This design was run with a modified .lib file in place of the original IHP SG13G2 PDK's. Gate delays, capacitances and power were changed (see the excerpt below), so these are not the results of the original IHP SG13G2. The PDK's .lef, .gds and wire RC files are unchanged.

--- src/rtl/water_alarm_manager.sv ---
// water_alarm_manager
// Consumes the quality code and alert flag from the water quality indicator
// stage once per sample strobe. A fault must repeat PERSIST times before it
// raises the alarm. The alarm stays latched until the operator acknowledges it,
// and it clears only after CLEAR_PERSIST consecutive safe samples. While the
// alarm is unacknowledged the buzzer toggles every BEEP_PERIOD clocks. Each
// cause has a saturating event counter, and proto_err flags any sample whose
// alert flag disagrees with its quality code.
//
// Optional feature (macro WATER_ALARM_TIMESTAMP_EN): adds a free-running 16-bit
// count of valid samples. The alarm_ts output captures that count on every
// alarm entry.
module water_alarm_manager #(
   parameter int PERSIST       = 4,
   parameter int CLEAR_PERSIST = 8,
   parameter int BEEP_PERIOD   = 16,
   parameter int CNT_W         = 8
) (
   input  logic             clk,
   input  logic             reset,
   input  logic             sample_valid,
   input  logic [1:0]       quality_in,
   input  logic             alert_in,
   input  logic             ack,
   input  logic             clr_counts,
   output logic             alarm,
   output logic [1:0]       alarm_code,
   output logic             buzzer,
   output logic [1:0]       state_out,
   output logic [CNT_W-1:0] ph_cnt,
   output logic [CNT_W-1:0] turb_cnt,
   output logic [CNT_W-1:0] temp_cnt,
   output logic             proto_err
`ifdef WATER_ALARM_TIMESTAMP_EN
   ,
   output logic [15:0]      alarm_ts
`endif
);

   localparam int BEEP_W = (BEEP_PERIOD > 1) ? $clog2(BEEP_PERIOD) : 1;

   typedef enum logic [1:0] {
      ST_IDLE    = 2'b00,
      ST_PENDING = 2'b01,
      ST_ALARM   = 2'b10,
      ST_ACKED   = 2'b11
   } state_t;

   state_t            state_reg;
   logic [1:0]        cand_reg;
   logic [7:0]        pcnt_reg;
   logic [7:0]        ccnt_reg;
   logic [BEEP_W-1:0] beep_reg;
   logic              alarm_reg;
   logic [1:0]        alarm_code_reg;
   logic              buzzer_reg;
   logic              proto_err_reg;
   logic [CNT_W-1:0]  cnt_val [3];

   genvar gi;

   // The sample counts as a fault whenever the quality code is not "safe".
   logic is_fault;
   assign is_fault = (quality_in != 2'b00);

   // This flag selects the post-acknowledge rules. It is set in ACKED, and in
   // ALARM on the cycle an ack arrives, so a sample on that cycle follows the
   // ACKED rules.
   logic ack_path;
   assign ack_path = (state_reg == ST_ACKED) || ((state_reg == ST_ALARM) && ack);

   // On the acknowledge cycle the clear and persistence runs start from zero.
   logic [7:0] ccnt_base;
   logic [7:0] pcnt_base;
   assign ccnt_base = (state_reg == ST_ACKED) ? ccnt_reg : 8'd0;
   assign pcnt_base = (state_reg == ST_ACKED) ? pcnt_reg : 8'd0;

   // Next values of the run counters under the ACKED rules. The legal
   // parameter range keeps these counters from overflowing 8 bits.
   logic [7:0] ack_ccnt_inc;
   logic [7:0] ack_pcnt_next;
   logic       ack_clear;
   assign ack_ccnt_inc  = ccnt_base + 8'd1;
   assign ack_clear     = (ack_ccnt_inc >= 8'(CLEAR_PERSIST));
   assign ack_pcnt_next = ((pcnt_base != 8'd0) && (cand_reg == quality_in))
                          ? (pcnt_base + 8'd1) : 8'd1;

   // Next value of the run counter under the IDLE/PENDING rules. A run
   // continues only in PENDING with the same candidate code.
   logic [7:0] pend_pcnt_next;
   assign pend_pcnt_next = ((state_reg == ST_PENDING) && (cand_reg == quality_in))
                           ? (pcnt_reg + 8'd1) : 8'd1;

   // This flag marks the edge that samples the PERSIST-th qualifying fault. The
   // FSM and the cause counters both use it.
   logic enter_alarm;
   always_comb begin
      enter_alarm = 1'b0;
      if (sample_valid && is_fault) begin
         if (ack_path)
            enter_alarm = (quality_in != alarm_code_reg) && (ack_pcnt_next >= 8'(PERSIST));
         else if (state_reg != ST_ALARM)
            enter_alarm = (pend_pcnt_next >= 8'(PERSIST));
      end
   end

   // Alarm FSM with registered alarm, code and buzzer outputs.
   always_ff @(posedge clk or posedge reset) begin
      if (reset) begin
         state_reg      <= ST_IDLE;
         cand_reg       <= 2'b00;
         pcnt_reg       <= 8'd0;
         ccnt_reg       <= 8'd0;
         beep_reg       <= '0;
         alarm_reg      <= 1'b0;
         alarm_code_reg <= 2'b00;
         buzzer_reg     <= 1'b0;
      end else begin
         case (state_reg)
            ST_IDLE, ST_PENDING: begin
               if (sample_valid) begin
                  if (!is_fault) begin
                     state_reg <= ST_IDLE;
                     pcnt_reg  <= 8'd0;
                  end else if (enter_alarm) begin
                     state_reg      <= ST_ALARM;
                     alarm_reg      <= 1'b1;
                     alarm_code_reg <= quality_in;
                     buzzer_reg     <= 1'b1;
                     beep_reg       <= '0;
                     pcnt_reg       <= 8'd0;
                     ccnt_reg       <= 8'd0;
                  end else begin
                     state_reg <= ST_PENDING;
                     cand_reg  <= quality_in;
                     pcnt_reg  <= pend_pcnt_next;
                  end
               end
            end
            default: begin
               if (!ack_path) begin
                  // Unacknowledged alarm: samples are ignored and the buzzer beeps.
                  if (beep_reg == BEEP_W'(BEEP_PERIOD - 1)) begin
                     beep_reg   <= '0;
                     buzzer_reg <= ~buzzer_reg;
                  end else begin
                     beep_reg <= beep_reg + BEEP_W'(1);
                  end
               end else begin
                  if (state_reg == ST_ALARM) begin
                     state_reg  <= ST_ACKED;
                     buzzer_reg <= 1'b0;
                     ccnt_reg   <= 8'd0;
                     pcnt_reg   <= 8'd0;
                  end
                  if (sample_valid) begin
                     if (!is_fault) begin
                        pcnt_reg <= 8'd0;
                        if (ack_clear) begin
                           state_reg <= ST_IDLE;
                           alarm_reg <= 1'b0;
                           ccnt_reg  <= 8'd0;
                        end else begin
                           ccnt_reg <= ack_ccnt_inc;
                        end
                     end else if (quality_in == alarm_code_reg) begin
                        ccnt_reg <= 8'd0;
                        pcnt_reg <= 8'd0;
                     end else if (enter_alarm) begin
                        state_reg      <= ST_ALARM;
                        alarm_reg      <= 1'b1;
                        alarm_code_reg <= quality_in;
                        buzzer_reg     <= 1'b1;
                        beep_reg       <= '0;
                        pcnt_reg       <= 8'd0;
                        ccnt_reg       <= 8'd0;
                     end else begin
                        ccnt_reg <= 8'd0;
                        cand_reg <= quality_in;
                        pcnt_reg <= ack_pcnt_next;
                     end
                  end
               end
            end
         endcase
      end
   end

   // Saturating per-cause alarm event counters. Index 0 counts pH, index 1
   // counts turbidity and index 2 counts temperature. A clear on the same cycle
   // as an increment wins.
   generate
      for (gi = 0; gi < 3; gi++) begin : g_cnt
         logic [CNT_W-1:0] cnt_reg;
         // Count alarm entries whose cause matches this counter.
         always_ff @(posedge clk or posedge reset) begin
            if (reset)
               cnt_reg <= '0;
            else if (clr_counts)
               cnt_reg <= '0;
            else if (enter_alarm && (quality_in == 2'(gi + 1)) && (cnt_reg != '1))
               cnt_reg <= cnt_reg + CNT_W'(1);
         end
         assign cnt_val[gi] = cnt_reg;
      end
   endgenerate

   // Sticky flag for a valid sample whose alert flag disagrees with its code.
   always_ff @(posedge clk or posedge reset) begin
      if (reset)
         proto_err_reg <= 1'b0;
      else if (sample_valid && (alert_in != is_fault))
         proto_err_reg <= 1'b1;
   end

`ifdef WATER_ALARM_TIMESTAMP_EN
   logic [15:0] ts_reg;
   logic [15:0] alarm_ts_reg;

   // Free-running count of valid samples, captured on every alarm entry.
   always_ff @(posedge clk or posedge reset) begin
      if (reset) begin
         ts_reg       <= 16'd0;
         alarm_ts_reg <= 16'd0;
      end else begin
         if (sample_valid)
            ts_reg <= ts_reg + 16'd1;
         if (enter_alarm)
            alarm_ts_reg <= ts_reg;
      end
   end

   assign alarm_ts = alarm_ts_reg;
`endif

   assign alarm      = alarm_reg;
   assign alarm_code = alarm_code_reg;
   assign buzzer     = buzzer_reg;
   assign state_out  = state_reg;
   assign ph_cnt     = cnt_val[0];
   assign turb_cnt   = cnt_val[1];
   assign temp_cnt   = cnt_val[2];
   assign proto_err  = proto_err_reg;

endmodule

--- config.mk ---
export PLATFORM = ihp-sg13g2
export DESIGN_NAME = water_alarm_manager
export DESIGN_NICKNAME = d
export VERILOG_FILES = /design/src/rtl/water_alarm_manager.sv
export SDC_FILE = /design/constraint.sdc
export NUM_CORES = 1
export LEC_CHECK = 0
export BUFFER_PORTS_ARGS = -buffer_cell sg13g2_buf_4
export CORE_MARGIN = 25
export CORE_UTILIZATION = 40
export CTS_CLUSTER_SIZE = 4
export DETAILED_ROUTE_END_ITERATION = 10
export LIB_FILES = /design/modified/sg13g2_stdcell_typ_1p20V_25C.lib
export PLACE_DENSITY = 0.56
export SKIP_LAST_GASP = 1
export SYNTH_ARGS = -nofsm -noshare
export SYNTH_HDL_FRONTEND = slang
export SYNTH_SLANG_ARGS = --single-unit
export TNS_END_PERCENT = 5
--- constraint.sdc ---
create_clock -name clk -period 3.55 [get_ports clk]
set_clock_uncertainty 0.15 [all_clocks]
set_input_delay 0.5325 -clock clk [delete_from_list [all_inputs] [get_ports clk]]
set_output_delay 0.5325 -clock clk [all_outputs]
set_load 0.01 [all_outputs]
--- ihp-sg13g2_excerpts/config.mk ---
# Excerpt of ihp-sg13g2/config.mk
# The design's config.mk overrides what is set with ?=.
export DONT_USE_CELLS += \
sg13g2_lgcp_1 \
sg13g2_sighold \
sg13g2_slgcp_1 \
sg13g2_dfrbp_2
export IO_PLACER_V ?= Metal2
export IO_PLACER_H ?= Metal3
export MIN_ROUTING_LAYER    ?= Metal2
export MAX_ROUTING_LAYER    ?= Metal5
--- ihp-sg13g2_excerpts/tech.lef ---
# Excerpt of ihp-sg13g2/lef/sg13g2_tech.lef
LAYER Metal2
  TYPE ROUTING ;
  DIRECTION VERTICAL ;
  PITCH 0.48 ;
  WIDTH 0.20 ;
END Metal2
LAYER Metal3
  TYPE ROUTING ;
  DIRECTION HORIZONTAL ;
  PITCH 0.42 ;
  WIDTH 0.20 ;
END Metal3
LAYER Metal4
  TYPE ROUTING ;
  DIRECTION VERTICAL ;
  PITCH 0.48 ;
  WIDTH 0.20 ;
END Metal4
LAYER Metal5
  TYPE ROUTING ;
  DIRECTION HORIZONTAL ;
  PITCH 0.42 ;
  WIDTH 0.20 ;
END Metal5
# Excerpt of ihp-sg13g2/lef/sg13g2_stdcell.lef
SITE CoreSite
  CLASS CORE ;
  SIZE 0.48 BY 3.78 ;
END CoreSite
--- ihp-sg13g2_excerpts/setRC.tcl ---
# Excerpt of ihp-sg13g2/setRC.tcl
# Resistance in kohm and capacitance in pF, per um of wire. Final timing uses extracted values instead.
set_layer_rc -layer Metal2 -resistance 2.53519E-03 -capacitance 1.69121E-04
set_layer_rc -layer Metal3 -resistance 1.54329E-03 -capacitance 1.82832E-04
set_layer_rc -layer Metal4 -resistance 6.31424E-04 -capacitance 1.66454E-04
set_layer_rc -layer Metal5 -resistance 6.84051E-04 -capacitance 8.57431E-05
set_wire_rc -signal -resistance 2.07259E-03 -capacitance 1.73072E-04
set_wire_rc -clock -resistance 2.48603E-03 -capacitance 1.44812E-04
--- ihp-sg13g2_excerpts/modified/cells.lib ---
/* modified .lib (not the original values) */
/* An excerpt, not the whole library; the values are the modified ones that the flow read. Cells:
   for some kinds of gate, the type with the most total area after synthesis of run 1. It also
   covers part of the worst setup path after layout of run 1. Some of that path's arcs have their
   delay table, with only the index points near the path's slews and loads. Of an arc's conditions,
   only those that set its delay on the path are kept. The other tables are samples, cut to their
   first index points. Everything else is left out. */
/* /design/modified/sg13g2_stdcell_typ_1p20V_25C.lib (modified) */
library (sg13g2_stdcell_typ_1p20V_25C) {
  delay_model : table_lookup;
  capacitive_load_unit (1,pf);
  leakage_power_unit : "1pW";
  time_unit : "1ns";
  voltage_unit : "1V";
  nom_voltage : 1.2;
  power_lut_template (POWER_7x7ds1) {
    variable_1 : input_transition_time;
    variable_2 : total_output_net_capacitance;
  }
  lu_table_template (TIMING_DELAY_7x7ds1) {
    variable_1 : input_net_transition;
    variable_2 : total_output_net_capacitance;
  }
  power_lut_template (passive_POWER_7x1ds1) {
    variable_1 : input_transition_time;
  }
  cell (sg13g2_a21oi_1) {
    area : 9.072;
    cell_leakage_power : 119.056;
    pin (Y) {
      direction : "output";
      function : "!((A1*A2)+B1)";
    }
    pin (A1) {
      direction : "input";
      capacitance : 0.00394824;
    }
    pin (A2) {
      direction : "input";
      capacitance : 0.00399483;
    }
    pin (B1) {
      direction : "input";
      capacitance : 0.00377056;
    }
  }
  cell (sg13g2_a221oi_1) {
    area : 14.5152;
    pin (Y) {
      direction : "output";
      function : "!((A1*A2)+(B1*B2)+C1)";
      timing () {
        related_pin : "A2";
        timing_sense : negative_unate;
        timing_type : combinational;
        when : "(A1 * B1 * !B2 * !C1)";
        cell_rise (TIMING_DELAY_7x7ds1) {
          index_1 ("0.0966, 0.174, 0.3294");
          index_2 ("0.001, 0.0234");
          values ( \
            "0.144421, 0.339309", \
            "0.164366, 0.362025", \
            "0.19422, 0.403073" \
          );
        }
      }
    }
    pin (A1) {
      direction : "input";
      capacitance : 0.00388618;
    }
    pin (A2) {
      direction : "input";
      capacitance : 0.00393324;
    }
    pin (B1) {
      direction : "input";
      capacitance : 0.00383113;
    }
    pin (B2) {
      direction : "input";
      capacitance : 0.00395697;
    }
    pin (C1) {
      direction : "input";
      capacitance : 0.00374123;
    }
  }
  cell (sg13g2_and2_1) {
    area : 9.072;
    cell_leakage_power : 189.902;
    pin (X) {
      direction : "output";
      function : "(A*B)";
      timing () {
        related_pin : "A";
        timing_sense : positive_unate;
        timing_type : combinational;
        cell_rise (TIMING_DELAY_7x7ds1) {
          index_1 ("0.0186, 0.0966, 0.174");
          index_2 ("0.001, 0.0234, 0.039");
          values ( \
            "0.0722643, 0.147239, 0.194876", \
            "0.107351, 0.183387, 0.23094", \
            "0.130376, 0.207313, 0.255112" \
          );
        }
      }
    }
    pin (A) {
      direction : "input";
      capacitance : 0.00274596;
    }
    pin (B) {
      direction : "input";
      capacitance : 0.00273901;
    }
  }
  cell (sg13g2_buf_8) {
    area : 23.5872;
    cell_leakage_power : 658.056;
    pin (X) {
      direction : "output";
      function : "A";
      timing () {
        related_pin : "A";
        timing_sense : positive_unate;
        timing_type : combinational;
        cell_rise (TIMING_DELAY_7x7ds1) {
          index_1 ("0.0186, 0.0966, 0.174");
          index_2 ("0.001, 0.1872, 0.312");
          values ( \
            "0.0821295, 0.189205, 0.25369", \
            "0.137707, 0.246512, 0.310777", \
            "0.173866, 0.285556, 0.349684" \
          );
        }
      }
    }
    pin (A) {
      direction : "input";
      capacitance : 0.0108785;
    }
  }
  cell (sg13g2_dfrbpq_1) {
    area : 48.9888;
    cell_leakage_power : 929.139;
    pin (Q) {
      direction : "output";
      function : "IQ";
      timing () {
        related_pin : "CLK";
        timing_sense : non_unate;
        timing_type : rising_edge;
        cell_rise (TIMING_DELAY_7x7ds1) {
          index_1 ("0.0186, 0.0966, 0.174");
          index_2 ("0.039, 0.0648, 0.108");
          values ( \
            "0.264872, 0.336742, 0.456284", \
            "0.303134, 0.374646, 0.494267", \
            "0.328671, 0.400172, 0.519756" \
          );
        }
      }
    }
    pin (CLK) {
      direction : "input";
      capacitance : 0.00301895;
      internal_power () {
        rise_power (passive_POWER_7x1ds1) {
          index_1 ("0.0186, 0.0966");
          values ( \
            "0.0152446, 0.0147115" \
          );
        }
      }
    }
    pin (D) {
      direction : "input";
      capacitance : 0.00154739;
    }
    pin (RESET_B) {
      direction : "input";
      capacitance : 0.00554446;
    }
    ff (IQ,IQN) {
      clear : "RESET_B'";
      clocked_on : "CLK";
      next_state : "D";
    }
  }
  cell (sg13g2_inv_1) {
    area : 5.4432;
    cell_leakage_power : 106.475;
    pin (Y) {
      direction : "output";
      function : "!(A)";
      timing () {
        related_pin : "A";
        timing_sense : negative_unate;
        timing_type : combinational;
        cell_fall (TIMING_DELAY_7x7ds1) {
          index_1 ("0.0966, 0.174, 0.3294");
          index_2 ("0.0234, 0.039, 0.0648");
          values ( \
            "0.144955, 0.191243, 0.262802", \
            "0.186831, 0.241292, 0.319625", \
            "0.249493, 0.319748, 0.414818" \
          );
        }
      }
    }
    pin (A) {
      direction : "input";
      capacitance : 0.00381371;
    }
  }
  cell (sg13g2_mux2_1) {
    area : 18.144;
    cell_leakage_power : 263.583;
    pin (X) {
      direction : "output";
      function : "(!S*A0)+(S*A1)";
      timing () {
        related_pin : "A0";
        timing_sense : positive_unate;
        timing_type : combinational;
        cell_rise (TIMING_DELAY_7x7ds1) {
          index_1 ("0.0186, 0.0966");
          index_2 ("0.001, 0.0234");
          values ( \
            "0.0606548, 0.114873", \
            "0.08792, 0.142394" \
          );
        }
      }
      internal_power () {
        related_pin : "S";
        rise_power (POWER_7x7ds1) {
          index_1 ("0.0186, 0.0966, 0.174");
          index_2 ("0.001, 0.0234, 0.039");
          values ( \
            "0.0137059, 0.0142806, 0.0143222", \
            "0.013568, 0.0141136, 0.0142017", \
            "0.0135209, 0.0139595, 0.0140526" \
          );
        }
      }
    }
    pin (A0) {
      direction : "input";
      capacitance : 0.00350349;
    }
    pin (A1) {
      direction : "input";
      capacitance : 0.00363461;
    }
    pin (S) {
      direction : "input";
      capacitance : 0.00636339;
    }
  }
  cell (sg13g2_nand3_1) {
    area : 9.072;
    cell_leakage_power : 88.9285;
    pin (Y) {
      direction : "output";
      function : "!(A*B*C)";
    }
    pin (A) {
      direction : "input";
      capacitance : 0.00368611;
    }
    pin (B) {
      direction : "input";
      capacitance : 0.00385215;
    }
    pin (C) {
      direction : "input";
      capacitance : 0.00381334;
    }
  }
  cell (sg13g2_nand4_1) {
    area : 10.8864;
    pin (Y) {
      direction : "output";
      function : "!(A*B*C*D)";
      timing () {
        related_pin : "B";
        timing_sense : negative_unate;
        timing_type : combinational;
        cell_fall (TIMING_DELAY_7x7ds1) {
          index_1 ("0.3294, 0.6408");
          index_2 ("0.001, 0.0234");
          values ( \
            "0.213252, 0.550242", \
            "0.269477, 0.687736" \
          );
        }
      }
    }
    pin (A) {
      direction : "input";
      capacitance : 0.00367492;
    }
    pin (B) {
      direction : "input";
      capacitance : 0.00385324;
    }
    pin (C) {
      direction : "input";
      capacitance : 0.00387721;
    }
    pin (D) {
      direction : "input";
      capacitance : 0.00383916;
    }
  }
  cell (sg13g2_nor2_1) {
    area : 7.2576;
    cell_leakage_power : 92.8743;
    pin (Y) {
      direction : "output";
      function : "!(A+B)";
      internal_power () {
        related_pin : "B";
        rise_power (POWER_7x7ds1) {
          index_1 ("0.0186, 0.0966");
          index_2 ("0.001, 0.0234, 0.039");
          values ( \
            "0.00264085, 0.00313479, 0.00313775", \
            "0.00254223, 0.00283533, 0.00287733" \
          );
        }
      }
    }
    pin (A) {
      direction : "input";
      capacitance : 0.00389207;
    }
    pin (B) {
      direction : "input";
      capacitance : 0.0037364;
    }
  }
  cell (sg13g2_nor3_2) {
    area : 16.3296;
    pin (Y) {
      direction : "output";
      function : "!(A+B+C)";
      timing () {
        related_pin : "A";
        timing_sense : negative_unate;
        timing_type : combinational;
        cell_rise (TIMING_DELAY_7x7ds1) {
          index_1 ("0.0966, 0.174, 0.3294");
          index_2 ("0.001, 0.0468, 0.078");
          values ( \
            "0.0816057, 0.259609, 0.378128", \
            "0.0944065, 0.278303, 0.396856", \
            "0.110538, 0.312011, 0.432495" \
          );
        }
      }
    }
    pin (A) {
      direction : "input";
      capacitance : 0.0073724;
    }
    pin (B) {
      direction : "input";
      capacitance : 0.0073623;
    }
    pin (C) {
      direction : "input";
      capacitance : 0.00713197;
    }
  }
  cell (sg13g2_o21ai_1) {
    area : 9.072;
    cell_leakage_power : 176.03;
    pin (Y) {
      direction : "output";
      function : "!((A1+A2)*B1)";
      timing () {
        related_pin : "A1";
        timing_sense : negative_unate;
        timing_type : combinational;
        cell_rise (TIMING_DELAY_7x7ds1) {
          index_1 ("0.3294, 0.6408");
          index_2 ("0.0234, 0.039, 0.0648");
          values ( \
            "0.280998, 0.375556, 0.526315", \
            "0.351988, 0.45841, 0.619167" \
          );
        }
      }
    }
    pin (A1) {
      direction : "input";
      capacitance : 0.00428187;
    }
    pin (A2) {
      direction : "input";
      capacitance : 0.00424256;
    }
    pin (B1) {
      direction : "input";
      capacitance : 0.00407623;
    }
  }
  cell (sg13g2_or2_1) {
    area : 9.072;
    cell_leakage_power : 156.257;
    pin (X) {
      direction : "output";
      function : "(A+B)";
      timing () {
        related_pin : "A";
        timing_sense : positive_unate;
        timing_type : combinational;
        cell_rise (TIMING_DELAY_7x7ds1) {
          index_1 ("0.0186, 0.0966, 0.174");
          index_2 ("0.001, 0.0234");
          values ( \
            "0.0648217, 0.140692", \
            "0.10756, 0.184032", \
            "0.135122, 0.212594" \
          );
        }
      }
    }
    pin (A) {
      direction : "input";
      capacitance : 0.00232062;
    }
    pin (B) {
      direction : "input";
      capacitance : 0.00215929;
    }
  }
  cell (sg13g2_xnor2_1) {
    area : 14.5152;
    cell_leakage_power : 323.313;
    pin (Y) {
      direction : "output";
      function : "!(A^B)";
      timing () {
        related_pin : "A";
        timing_sense : non_unate;
        timing_type : combinational;
        cell_rise (TIMING_DELAY_7x7ds1) {
          index_1 ("0.0186, 0.0966, 0.174");
          index_2 ("0.001, 0.0234");
          values ( \
            "0.0462367, 0.158453", \
            "0.0696471, 0.185796", \
            "0.0841901, 0.209412" \
          );
        }
      }
    }
    pin (A) {
      direction : "input";
      capacitance : 0.0069148;
    }
    pin (B) {
      direction : "input";
      capacitance : 0.00625862;
    }
  }
}
(results with the modified .lib)
# [Word level (Yosys, flattened, before mapping)]
# Index checks and enable logic that the tools add are counted.
[classes] add_sub_neg=7 n_lt_le_gt_ge=3 eq_ne=25 n_mux=87 n_bitwise=1 n_reduce_logical=29
[ops] op="8-bit two-way mux" count=28
[ops] op="2-bit two-way mux" count=27
[ops] op="8-bit by 1-bit adder with 8-bit output (second input constant)" count=6
[ops] op="4-bit two-way mux" count=9
[ops] op="8-bit != test (second input constant)" count=3
[ops] op="1-bit two-way mux" count=23
[ops] op="8-bit by 3-bit greater-or-equal comparator with 1-bit output (second input constant)" count=2
[ops] op="1-bit logical AND" count=12
[ops] op="2-bit != test (second input constant)" count=6
[ops] op="3-bit by 2-bit != test with 1-bit output (second input constant)" count=4
[ops] op="6-bit AND reduction" count=2
[ops] op="5-bit AND reduction" count=2
[ops] op="2-bit nonzero test" count=5
[ops] op="2-bit equality test (second input constant)" count=4
[ops] op="8-bit by 4-bit greater-or-equal comparator with 1-bit output (second input constant)" count=1
[ops] op="8-bit nonzero test" count=1
[ops] op="4-bit by 1-bit adder with 4-bit output (second input constant)" count=1
[ops] op="2-bit by 1-bit equality test with 1-bit output (second input constant)" count=2
[ops] op="2-bit equality test" count=2
[ops] op="4-bit equality test (second input constant)" count=1
[ops] op="4-bit AND reduction" count=1
[ops] op="3-bit AND reduction" count=1
[ops] op="3-bit nonzero test" count=1
[ops] op="2-bit logical NOT" count=1
[ops] op="7 further kinds" count=7
[word_totals] reg_bits=53 input_bits=8 out_inout_bits=31 elab_cells=164

# [Longest topological paths before layout]
# Gate-level depths: netlist of run 1.
[logic_depth] word_depth=15 ltp_mapped=9 mapped_depth_nobuf=6

# [Worst setup path before layout of run 1]
# Ideal clock, no wire load.
[synth_timing] kind="input port to flip-flop" from="in quality_in[1]" to="reg g_cnt[1].cnt_reg[5], in the netlist turb_cnt[5]" setup_time_ps=139 t_arrival_ps=1970 t_required_ps=3261 slack_ps=1290 path_stages=7 n_path_buf=1 path_cell_list="buf_8 xor2_1 nor3_2 nand3_1 o21ai_1 nand4_1 a221oi_1"
[synth_via] elab_chain_cells=10 word_cells_on_any_way=18 cone_classes="2 x order compare; 3 x eq/ne; 5 x mux; 8 x reduce/logical"
[synth_rtl] item="start, declared" line="22" text="input logic [1:0] quality_in,"
[synth_rtl] item="2-bit equality test" line="85, 91"
[synth_rtl] item="1-bit logical AND (on tied branches)" line="91, 85"
[synth_rtl] item="8-bit two-way mux (on tied branches)" line="92, 86"
[synth_rtl] item="8-bit by 3-bit greater-or-equal comparator with 1-bit output (on tied branches)" line="103, 101"
[synth_rtl] item="1-bit two-way mux or 1-bit logical AND (tied branches)" line="102, 101"
[synth_rtl] item="1-bit two-way mux" line="100" text="if (ack_path)"
[synth_rtl] item="1-bit two-way mux" line="99" text="if (sample_valid && is_fault) begin"
[synth_rtl] item="1-bit logical AND (*) (2 in series)" line="201" text="else if (enter_alarm && (quality_in == 2'(gi + 1)) && (cnt_reg != '1))"
[synth_rtl] item="2-bit nonzero test (no line) (*)"
[synth_rtl] item="end signal, assigned" line="202" text="cnt_reg <= cnt_reg + CNT_W'(1);"
[synth_rtl] item="end, declared" line="194" text="logic [CNT_W-1:0] cnt_reg;"
# Every way passes the cells marked *; elsewhere a longest branch is shown, timed or not.
# A chain may end at the register's enable or synchronous reset.

# [Worst setup path in the final report of run 1]
[layout_timing] from="reg state_reg[0], in the netlist state_out[0]" to="reg g_cnt[1].cnt_reg[5], in the netlist turb_cnt[5]"
[layout_via] elab_chain_cells=12 word_cells_on_any_way=22 cone_classes="1 x add/sub; 2 x order compare; 4 x eq/ne; 6 x mux; 9 x reduce/logical"
[layout_rtl] item="start, declared" line="49" text="state_t state_reg;"
[layout_rtl] item="start signal, assigned" line="110" text="state_reg <= ST_IDLE;"
[layout_rtl] item="start signal, assigned" line="123" text="state_reg <= ST_IDLE;"
[layout_rtl] item="start signal, assigned" line="126" text="state_reg <= ST_ALARM;"
[layout_rtl] item="branches (longest 7 deep; another with 8-bit by 1-bit adder with 8-bit output)"
[layout_rtl] item="1-bit two-way mux (*)" line="100"
[layout_rtl] item="1-bit two-way mux (*)" line="99"
[layout_rtl] item="1-bit logical AND (*) (2 in series)" line="201"
[layout_rtl] item="2-bit nonzero test (no line) (*)"
# Mark *: on every way between the ends.

# [The excerpt's cells in the synthesized netlist of run 1]
[synth_cells_by_type] cell="dfrbpq_1" count=48 total_area_um2=2351.5
[synth_cells_by_type] cell="mux2_1" count=22 total_area_um2=399.2
[synth_cells_by_type] cell="nor2_1" count=31 total_area_um2=225.0
[synth_cells_by_type] cell="o21ai_1" count=21 total_area_um2=190.5
[synth_cells_by_type] cell="nand3_1" count=20 total_area_um2=181.4
[synth_cells_by_type] cell="a21oi_1" count=19 total_area_um2=172.4
[synth_cells_by_type] cell="nand4_1" count=14 total_area_um2=152.4
[synth_cells_by_type] cell="and2_1" count=11 total_area_um2=99.8
[synth_cells_by_type] cell="inv_1" count=17 total_area_um2=92.5
[synth_cells_by_type] cell="a221oi_1" count=6 total_area_um2=87.1
[synth_cells_by_type] cell="buf_8" count=3 total_area_um2=70.8
[synth_cells_by_type] cell="xnor2_1" count=4 total_area_um2=58.1
[synth_cells_by_type] cell="or2_1" count=4 total_area_um2=36.3
[synth_cells_by_type] cell="nor3_2" count=1 total_area_um2=16.3
[synth_cells_by_type] cell="types not in the excerpt (19)" count=110 total_area_um2=1115.7
[synth_cells_by_type] cell="total" count=331 total_area_um2=5248.9

# [Worst setup path after layout of run 1, arc by arc]
# Extracted parasitics: loads include the wires, and delays are computed at the effective capacitance, not at the whole load.
[layout_path_start] kind="flip-flop to flip-flop" launch_clock_arrival_ns=0.3830
[layout_path_arcs] cell="dfrbpq_1" pins="CLK to Q" edge_in_out="rise to rise" wire_delay_in_ns=0.0000 in_slew_ns=0.0705 load_pF=0.0438 arc_delay_ns=0.3034 out_arrival_ns=0.6864
[layout_path_arcs] cell="inv_1" pins="A to Y" edge_in_out="rise to fall" wire_delay_in_ns=0.0005 in_slew_ns=0.1822 load_pF=0.0271 arc_delay_ns=0.2031 out_arrival_ns=0.8900
[layout_path_arcs] cell="nor3_2" pins="A to Y" edge_in_out="fall to rise" wire_delay_in_ns=0.0003 in_slew_ns=0.1457 load_pF=0.0389 arc_delay_ns=0.2397 out_arrival_ns=1.1300
[layout_path_arcs] cell="nand3_1" pins="B to Y" edge_in_out="rise to fall" wire_delay_in_ns=0.0006 in_slew_ns=0.2335 load_pF=0.0264 arc_delay_ns=0.4408 out_arrival_ns=1.5714
[layout_path_arcs] cell="o21ai_1" pins="A1 to Y" edge_in_out="fall to rise" wire_delay_in_ns=0.0002 in_slew_ns=0.3722 load_pF=0.0502 arc_delay_ns=0.4523 out_arrival_ns=2.0238
[layout_path_arcs] cell="nand4_1" pins="B to Y" edge_in_out="rise to fall" wire_delay_in_ns=0.0011 in_slew_ns=0.4418 load_pF=0.0046 arc_delay_ns=0.2916 out_arrival_ns=2.3165
[layout_path_arcs] cell="a221oi_1" pins="A2 to Y" edge_in_out="fall to rise" wire_delay_in_ns=0.0000 in_slew_ns=0.2119 load_pF=0.0026 arc_delay_ns=0.1863 out_arrival_ns=2.5028
[layout_capture] t_arrival_ns=2.5028 t_required_ns=3.6489 slack_ns=1.1460

(results with the modified .lib)
==> results of run 1 <==
[metal layers]
layer / vias up / part of all wire (%) / global-route usage, %
Metal1: 1329 / - / -
Metal2: 1177 / 51 / 12.9
Metal3: 32 / 47 / 8.45
Metal4: 2 / 1.6 / 0
Metal5: - / 0.060 / 0
[per-stage QoR]
step	utilization [%]	instances
detailed placement	46.5	379
finish	47.5	388
floorplan	-	331
global placement	46.5	379
global route	47.5	388
CTS	47.5	388
[worst max-delay path: stages, from the launching register on]
cell and delay [ps]:
dfrbpq_1 300, inv_1 200, nor3_2 240, nand3_1 440
o21ai_1 450, nand4_1 290, a221oi_1 190
[cell usage after synthesis (3+ instances only)]
master / number / share of area [%]
a21o_1: 7 / 1.7
a21oi_1: 19 / 3.3
a221oi_1: 6 / 1.7
a22oi_1: 3 / 0.62
and2_1: 11 / 1.9
and3_1: 4 / 0.97
and4_1: 4 / 1.1
buf_1: 7 / 0.97
buf_4: 3 / 0.83
buf_8: 3 / 1.3
dfrbpq_1: 48 / 45
inv_1: 17 / 1.8
mux2_1: 22 / 7.6
nand2_1: 24 / 3.3
nand2b_1: 3 / 0.52
nand3_1: 20 / 3.5
nand4_1: 14 / 2.9
nor2_1: 31 / 4.3
nor2b_1: 20 / 3.5
nor3_1: 12 / 2.1
nor4_1: 9 / 1.9
o21ai_1: 21 / 3.6
or2_1: 4 / 0.69
or2_2: 3 / 0.62
xnor2_1: 4 / 1.1
[report_power, final]
group	total [mW]	switching [mW]	internal (mW)
clock network	0.263	0.125	0.137
logic	0.434	0.219	0.215
registers	1.17	0.0584	1.11
total	1.87	0.403	1.46
[kinds of logic after synthesis]
| logic type | count (synthesis) | share of synthesized area, % |
|---|---|---|
| xor+xnor | 6 | 1.66 |
| buf+inv | 31 | 5.19 |
| compound gates | 56 | 10.9 |
| simple gates | 166 | 29.1 |
| flops | 48 | 44.8 |
| mux | 24 | 8.37 |
[final timing paths]
check / start / endpoint / slack (ps) / cells after the start
max: state_out[0] / turb_cnt[5] / 1150 / 6
min: proto_err / proto_err / 150 / 1
max reg2reg: state_out[0] / turb_cnt[5] / 1150 / 6
min reg2reg: proto_err / proto_err / 150 / 1
max in group asynchronous: reset / turb_cnt[6] / 2070 / 4
min in group asynchronous: reset / ph_cnt[0] / 660 / 3
[cells in the final DEF (no fill, tap or decap), drive strengths merged]
cell	n
or2	7
dfrbpq	48
buf	71
or3	1
or4	1
nor2b	20
a22oi	3
nand3	20
nand2b	3
a21oi	19
nand3b	2
a21o	7
and4	6
o21ai	21
xnor2	4
nor2	31
nor4	9
inv	17
a221oi	6
and3	4
mux2	24
nand4	14
nor3	13
xor2	2
and2	11
nand2	24
[final cells by class]
| cell class | instances | area [µm²] | area share [%] |
|---|---|---|---|
| repair buffers | 62 | 726 | 12.2 |
| flip-flops and latches | 48 | 2350 | 39.7 |
| inverters | 17 | 92.5 | 1.56 |
| multi-input cells | 252 | 2630 | 44.3 |
| clock buffers | 9 | 131 | 2.20 |
==> impl_metrics.toml, run 1 <==
[synth]
synth_seq_cells = 48
syn-cell-area_um2 = 5250
seq_area_frac_synth_pct = 44.8
syn_inst = 331
synth_nets = 339
synth.avg_cell_area_um2 = 15.9
synth-warning-count = 1
synth_cell_type_count = 33
ys.flop_type = "dfrbpq_1"

[timing]
setup_viol = 0
fin_hold_ws_ps = 151
slew_headroom_pct = 79.9
worstMarginPinSlew_ps = 503
period_needed_ps = 2400
drv_fanout = 0
worst_slack_ps = 1150
final-hold-violation-count = 0
rsz0062_at_grt = "false"
clock.fmax_mhz = 416
tns_ps = 0
drv_slew = 0
period_share_pct = 67.7

[global_routing]
grt_pass1_vias = 2577
grt_overflow = 0
grt_max_degree = 9
grt_first_pass_wirelength_um = 16000
grt_antenna_before_repair = 0
track_usage_pct = 5.22

[hold_path]
hp-class = "reg2reg"

[floorplan]
coreArea_um2 = 12500
die_h_um = 165
dieArea_um2 = 27100
tapCellCount = 0
die_w_um = 165
start_util_pct = 42.1
num_rows = 29
ios = 39

[pwr]
finalPower_mw = 1.87
vdd_ir_drop_max_uv = 3340
leakage_nw = 659
p_per_area_nw_per_um2 = 315

[clock_tree]
clock_latency_ps = 390
cts_inserted_buffers = 9
ctsHtreeMaxLevel = 3
clk_pin_slew_ps = 70
tritoncts = "built"
ctsResizeCount = 0
clock-root-buffer = "buf_4"
cts_hold_buf = 0
cts_sinks = 48
postCtsSetupBuffers = 0
cts_max_path_buffers = 2

[cells_and_area]
fillers = 759
syn2layout_area_growth_pct = 12.9
design_area_um2 = 5930
final_layout_size_suffix_gt1_share_pct = 14.2
diodes = 0
fin_nets = 398

[route]
drtIter0Drc = 156
antenna_left = 0
vias = 2540
vias_per_cell = 6.55
drt-metal2-wl_um = 5090
routed_wl_um = 9950
wl_per_cell_um = 25.6
dr_wl_metal4_um = 160
post-route-drc-count = 0
route.metal3.wl_um = 4690
drt-pass1-iter-count = 6

[setup_path]
worstSetupPathType = "reg2reg"
crit_required_ps = 3650
worstSetupStartpointType = "register"
critPathMaxFanout = 8
end_kind = "register"
cp.arrival_ps = 2500

[place]
gp_congestion = 0.499
post-place-ws_ps = 944
portBuffers = 38
hpwl_um = 7780
postPlaceCellArea_um2 = 5800

[run]
maxCapViolations = 0

[status]
status = "finished, final reports clean"
(Power assumes the default switching activity.)
==> inputs of run 2 (changes only) <==
PLACE_DENSITY = 0.59   (was 0.56)
clock period = 1.9 ns   (was 3.55 ns; I/O delays follow)
(results with the modified .lib)
==> run 2 against run 1 <==
Effect of this change:
- the run now ends with negative setup slack unresolved
- die area unchanged
- total power is 96% higher
- sequential cell count stayed put
- clock power increased by 87%
- register-to-register slack got worse by 1200 ps
- wire length increased by 6.2%
- critical endpoint is now turb_cnt[4]
- largest cell class unchanged
- largest power group unchanged
==> impl_metrics.toml, run 2 (same netlist as run 1, synthesis figures left out) <==
[floorplan]
ios = 39
start_util_pct = 42.1
coreArea_um2 = 12500
dieArea_um2 = 27100
die_h_um = 165
num_rows = 29
tapCellCount = 0
die_w_um = 165

[hold_path]
hp-class = "in2reg"

[route]
wl_per_cell_um = 24.0
vias_per_cell = 6.12
vias = 2691
post-route-drc-count = 0
antenna_left = 0
dr_wl_metal4_um = 149
drt-metal2-wl_um = 5800
highest_layer = "Metal4"
route.metal3.wl_um = 4620
routed_wl_um = 10600
drt-pass1-iter-count = 6
drtIter0Drc = 170

[status]
violations = "negative setup slack"
status = "complete, but fails checks"

[global_routing]
track_usage_pct = 5.70
grt_max_degree = 9
grt_pass1_vias = 2771
grt_antenna_before_repair = 0
grt_overflow = 0
grt_first_pass_wirelength_um = 17500

[timing]
final-hold-violation-count = 0
period_needed_ps = 1990
drv_slew = 0
period_share_pct = 105
worst_slack_ps = -94.5
clock.fmax_mhz = 501
slew_headroom_pct = 85.3
drv_fanout = 0
rsz0062_at_grt = "true"
setup_viol = 16
worstMarginPinSlew_ps = 367

[pwr]
p_per_area_nw_per_um2 = 565
vdd_ir_drop_max_uv = 4400
leakage_nw = 608
finalPower_mw = 3.66

[clock_tree]
ctsHtreeMaxLevel = 3
clock_latency_ps = 390
cts_sinks = 48
cts_inserted_buffers = 9
tritoncts = "built"
clk_pin_slew_ps = 80
clock-root-buffer = "buf_4"
cts_max_path_buffers = 2

[setup_path]
cp.arrival_ps = 2130
end_kind = "register"
crit_required_ps = 2040
worstSetupPathType = "reg2reg"
r2r_slack_ps = -90
worstSetupStartpointType = "register"
critPathMaxFanout = 6

[cells_and_area]
layout_commonest_cell = "buf_1"
fin_nets = 450
final_cell_mix = "buf_1, buf_4, dfrbpq_1, nor2_1, nand2_1"
diodes = 0
syn2layout_area_growth_pct = 23.3
final_layout_size_suffix_gt1_share_pct = 17.7

[place]
portBuffers = 38
post-place-ws_ps = -116
hpwl_um = 8270
gp_congestion = 0.498

[run]
maxCapViolations = 0
-- run 2: cell count changes in the layout (fill, tap and decap cells not counted), moves of 3 or more --
cell	previous run	this run
nor4_2	0	3
dlygate4sd3_1	0	3
dfrbpq_1	48	44
buf_1	24	59
buf_4	47	50
buf_2	0	7
nor4_1	9	6
dfrbpq_2	0	4
buf_8	0	4
-- run 2: final timing paths --
kind                                    start     endpoint  cells after the start
worst max register to register    pcnt_reg[2]  turb_cnt[4]                      7
max in group asynchronous               reset    proto_err                      4
worst min-delay path            quality_in[1]  cand_reg[1]                      3
min in group asynchronous               reset    ph_cnt[2]                      2
worst min register to register      proto_err    proto_err                      1
worst max-delay path              pcnt_reg[2]  turb_cnt[4]                      7
-- run 2: repair_timing --
action,in CTS,in global routing
gates cloned,0,0
resized for setup,7,4
setup buffers,3,3
setup endpoints to repair,22,39
hold buffers,1,2
pin swaps,5,4
hold endpoints to repair,1,3
-- run 2: routing by layer --
metal	up-vias	track usage, %
Metal1	1442	-
Metal2	1213	14.3
Metal3	36	9.04
Metal4	0	0
Metal5	-	0
-- run 2: worst max-delay path, cell delays in order, from the launching register on --
cell      delay [ps]
dfrbpq_2         230
nand4_1          290
o21ai_1          180
and3_2           210
a22oi_1          230
buf_2            270
nor4_1           190
mux2_1           150
-- run 2: final cells by class --
cell class                      count  area (µm²)
Multi-Input combinational cell    252        2660
Fill cell                         743        6000
Clock buffer                        9         131
Inverter                           17        92.5
Timing Repair Buffer              114        1230
Sequential cell                    48        2360
-- run 2: power by group --
part           internal (mW)  switching [mW]  total (mW)
registers               2.07          0.0859        2.16
clock network          0.257           0.236       0.493
logic                  0.539           0.466        1.01
total                   2.87           0.788        3.66
-- run 2: stage by stage --
| step | instances | area [µm²] | hold WS, ps | util, % | setup TNS [ps] |
|---|---|---|---|---|---|
| 3_3_place_gp | 422 | 6180 | 130 | 49.6 | -362 |
| 4_1_cts | 435 | 6380 | 12.2 | 51.2 | -322 |
| 6_report | 440 | 6470 | 122 | 51.9 | -671 |
| 2_1_floorplan | 331 | 5280 | 139 | - | -577 |
| 3_5_place_dp | 422 | 6180 | 135 | 49.6 | -1000 |
| 5_1_grt | 440 | 6470 | 87.4 | 51.9 | -4190 |
==> inputs of run 3 (changes only) <==
CELL_PAD_IN_SITES_DETAIL_PLACEMENT = 0   (was unset)
CELL_PAD_IN_SITES_GLOBAL_PLACEMENT = 2   (was unset)
CORE_UTILIZATION = 35   (was 40)
PLACE_DENSITY = 0.75   (was 0.59)
(results with the modified .lib)
==> run 3 against run 2 <==
Effect of this change:
- first-iteration DRC count shrank 44%
- via count down 0.63%
- global-route usage decreased by 0.53 points
- clock power about the same
- largest cell class unchanged
- sequential cell count is the same
- combinational power grew 4%
- cell count is 0.68% lower
- the flow still finishes with violations (negative setup slack)
- core utilization decreased by 8.2 points
- hold slack got worse by 90 ps
- count of clock-buffer cells in the layout unchanged
- non-clock buffer count fell by 3
- total power up 0.95%
==> impl_metrics.toml, run 3 (same netlist as run 1, synthesis figures left out) <==
[status]
status = "complete, but fails checks"
violations = "negative setup slack"

[clock_tree]
ctsHtreeMaxLevel = 3
cts_inserted_buffers = 9
clk_pin_slew_ps = 70
clock_latency_ps = 380
cts_max_path_buffers = 2
clock-root-buffer = "buf_4"
cts_sinks = 48
tritoncts = "built"

[hold_path]
hp-class = "in2reg"

[setup_path]
critPathMaxFanout = 4
r2r-end = "cand_reg[1]"
worstSetupStartpointType = "register"
end_kind = "register"
worstSetupPathType = "reg2reg"
worst-path-buf-inv = 2
r2r_cells = 8
crit_cells = 8
cp.arrival_ps = 2070
endpoint = "cand_reg[1]"
cpMaxStageDelayCell = "a22oi_1"
r2r_start = "pcnt_reg[3]"
crit_required_ps = 2030
crit_chain = "buf_2, nand4_1, or2_2, and3_2, a22oi_1, nand4_1, buf_2, mux2_2"
crit_start = "pcnt_reg[3]"
critPathTopFamily = "simple AND/OR/NAND/NOR gates"
r2r_slack_ps = -40
max_stage_delay_ps = 250

[timing]
period_share_pct = 102
worstMarginPinSlew_ps = 375
rsz0062_at_grt = "true"
slew_headroom_pct = 85.1
worst_slack_ps = -40.7
tns_ps = -77.4
final-hold-violation-count = 0
drv_fanout = 0
drv_slew = 0
period_needed_ps = 1940
clock.fmax_mhz = 515
fin_hold_ws_ps = 32.2
setup_viol = 2

[floorplan]
die_h_um = 172
start_util_pct = 35.6
coreArea_um2 = 14700
num_rows = 32
dieArea_um2 = 29700
ios = 39
die_w_um = 172
tapCellCount = 0

[global_routing]
grt_pass1_vias = 2799
grt_antenna_before_repair = 0
track_usage_pct = 5.17
grt_max_degree = 9
grt_overflow = 0
grt_first_pass_wirelength_um = 17500

[route]
antenna_left = 0
drtIter0Drc = 95
dr_wl_metal4_um = 215
post-route-drc-count = 0
wl_per_cell_um = 24.7
vias_per_cell = 6.12
route.metal3.wl_um = 4940
drt-pass1-iter-count = 4
vias = 2674
routed_wl_um = 10800
drt-metal2-wl_um = 5650

[cells_and_area]
seq_area_um2 = 2360
final_layout_size_suffix_gt1_share_pct = 18.3
multi_input_area_um2 = 2640
syn2layout_area_growth_pct = 22.7
fillers = 940
diodes = 0
fin_cells = 437
final_cell_mix = "buf_1, buf_4, dfrbpq_1, nor2_1, nand2_1"
fin_nets = 447
layout_commonest_cell = "buf_1"

[pwr]
share_comb_of_total_power_pct = 28.3
p_per_area_nw_per_um2 = 573
finalPower_mw = 3.69
p_sw_share_pct = 21.5
switching_power_mw = 0.796
p_clk_share_pct = 13.3
leakage_nw = 832
vdd_ir_drop_max_uv = 4320
seqPwrFrac_pct = 58.3
p_int_mw = 2.90

[run]
maxCapViolations = 0

[place]
hpwl_um = 8590
dp_cells = 422
portBuffers = 38
post-place-ws_ps = -48.6
gp_congestion = 0.498
==> run 3: power by group through the flow <==
stage                     clock [mW]  combinational [mW]  sequential, mW
after floorplan                    0               0.637            2.21
after CTS                      0.508                1.00            2.16
after global placement             0               0.993            2.20
final                          0.493                1.05            2.15
after global routing           0.549                1.14            2.16
after detailed placement           0               0.997            2.20
==> run 3: how the worst min path moves through the flow <==
| stage | start | to | slack (ps) | cells after the start |
|---|---|---|---|---|
| 6_report | sample_valid | proto_err | 30 | 2 |
| 5_1_grt | sample_valid | proto_err | 2 | 2 |
| 4_1_cts | alert_in | proto_err | 20 | 3 |
| 3_5_place_dp | proto_err | proto_err | 130 | 1 |
| 3_3_place_gp | proto_err | proto_err | 130 | 1 |
| 2_1_floorplan | cand_reg[0] | cand_reg[0] | 140 | 1 |
==> run 3: layer usage <==
layer	global-route usage [%]	up-vias	part of all wire, %
Metal2	12.4	1213	52
Metal1	-	1430	-
Metal3	8.54	31	46
Metal5	0	-	0
Metal4	0.108	0	2.0
==> run 3: layout make-up <==
cell class / count / area share [%]
multi-input combinational: 252 / 40.9
inverter: 17 / 1.44
timing repair buffer: 111 / 19.0
clock buffer: 9 / 2.03
sequential: 48 / 36.6
==> run 3: through the flow <==
| step | utilization (%) | cell area, µm² |
|---|---|---|
| global route | 43.7 | 6440 |
| CTS | 42.8 | 6310 |
| global placement | 41.9 | 6180 |
| detailed placement | 41.9 | 6180 |
| finish | 43.7 | 6440 |
| floorplan | - | 5280 |
==> run 3: worst reg2reg max path: cells and delay by family, from the launching register on <==
| kind | cells | stage delay, ps |
|---|---|---|
| buf+inv | 2 | 340 |
| mux | 1 | 120 |
| compound gates | 1 | 250 |
| simple gates | 4 | 750 |
| flops | 1 | 220 |
==> run 3: timing repair <==
action,4_1_cts,5_1_grt
endpoints found under the setup margin,4,32
resized for setup,1,16
pin swaps,0,5
hold buffers,0,1
endpoints found under the hold margin,0,1
setup buffers,0,6
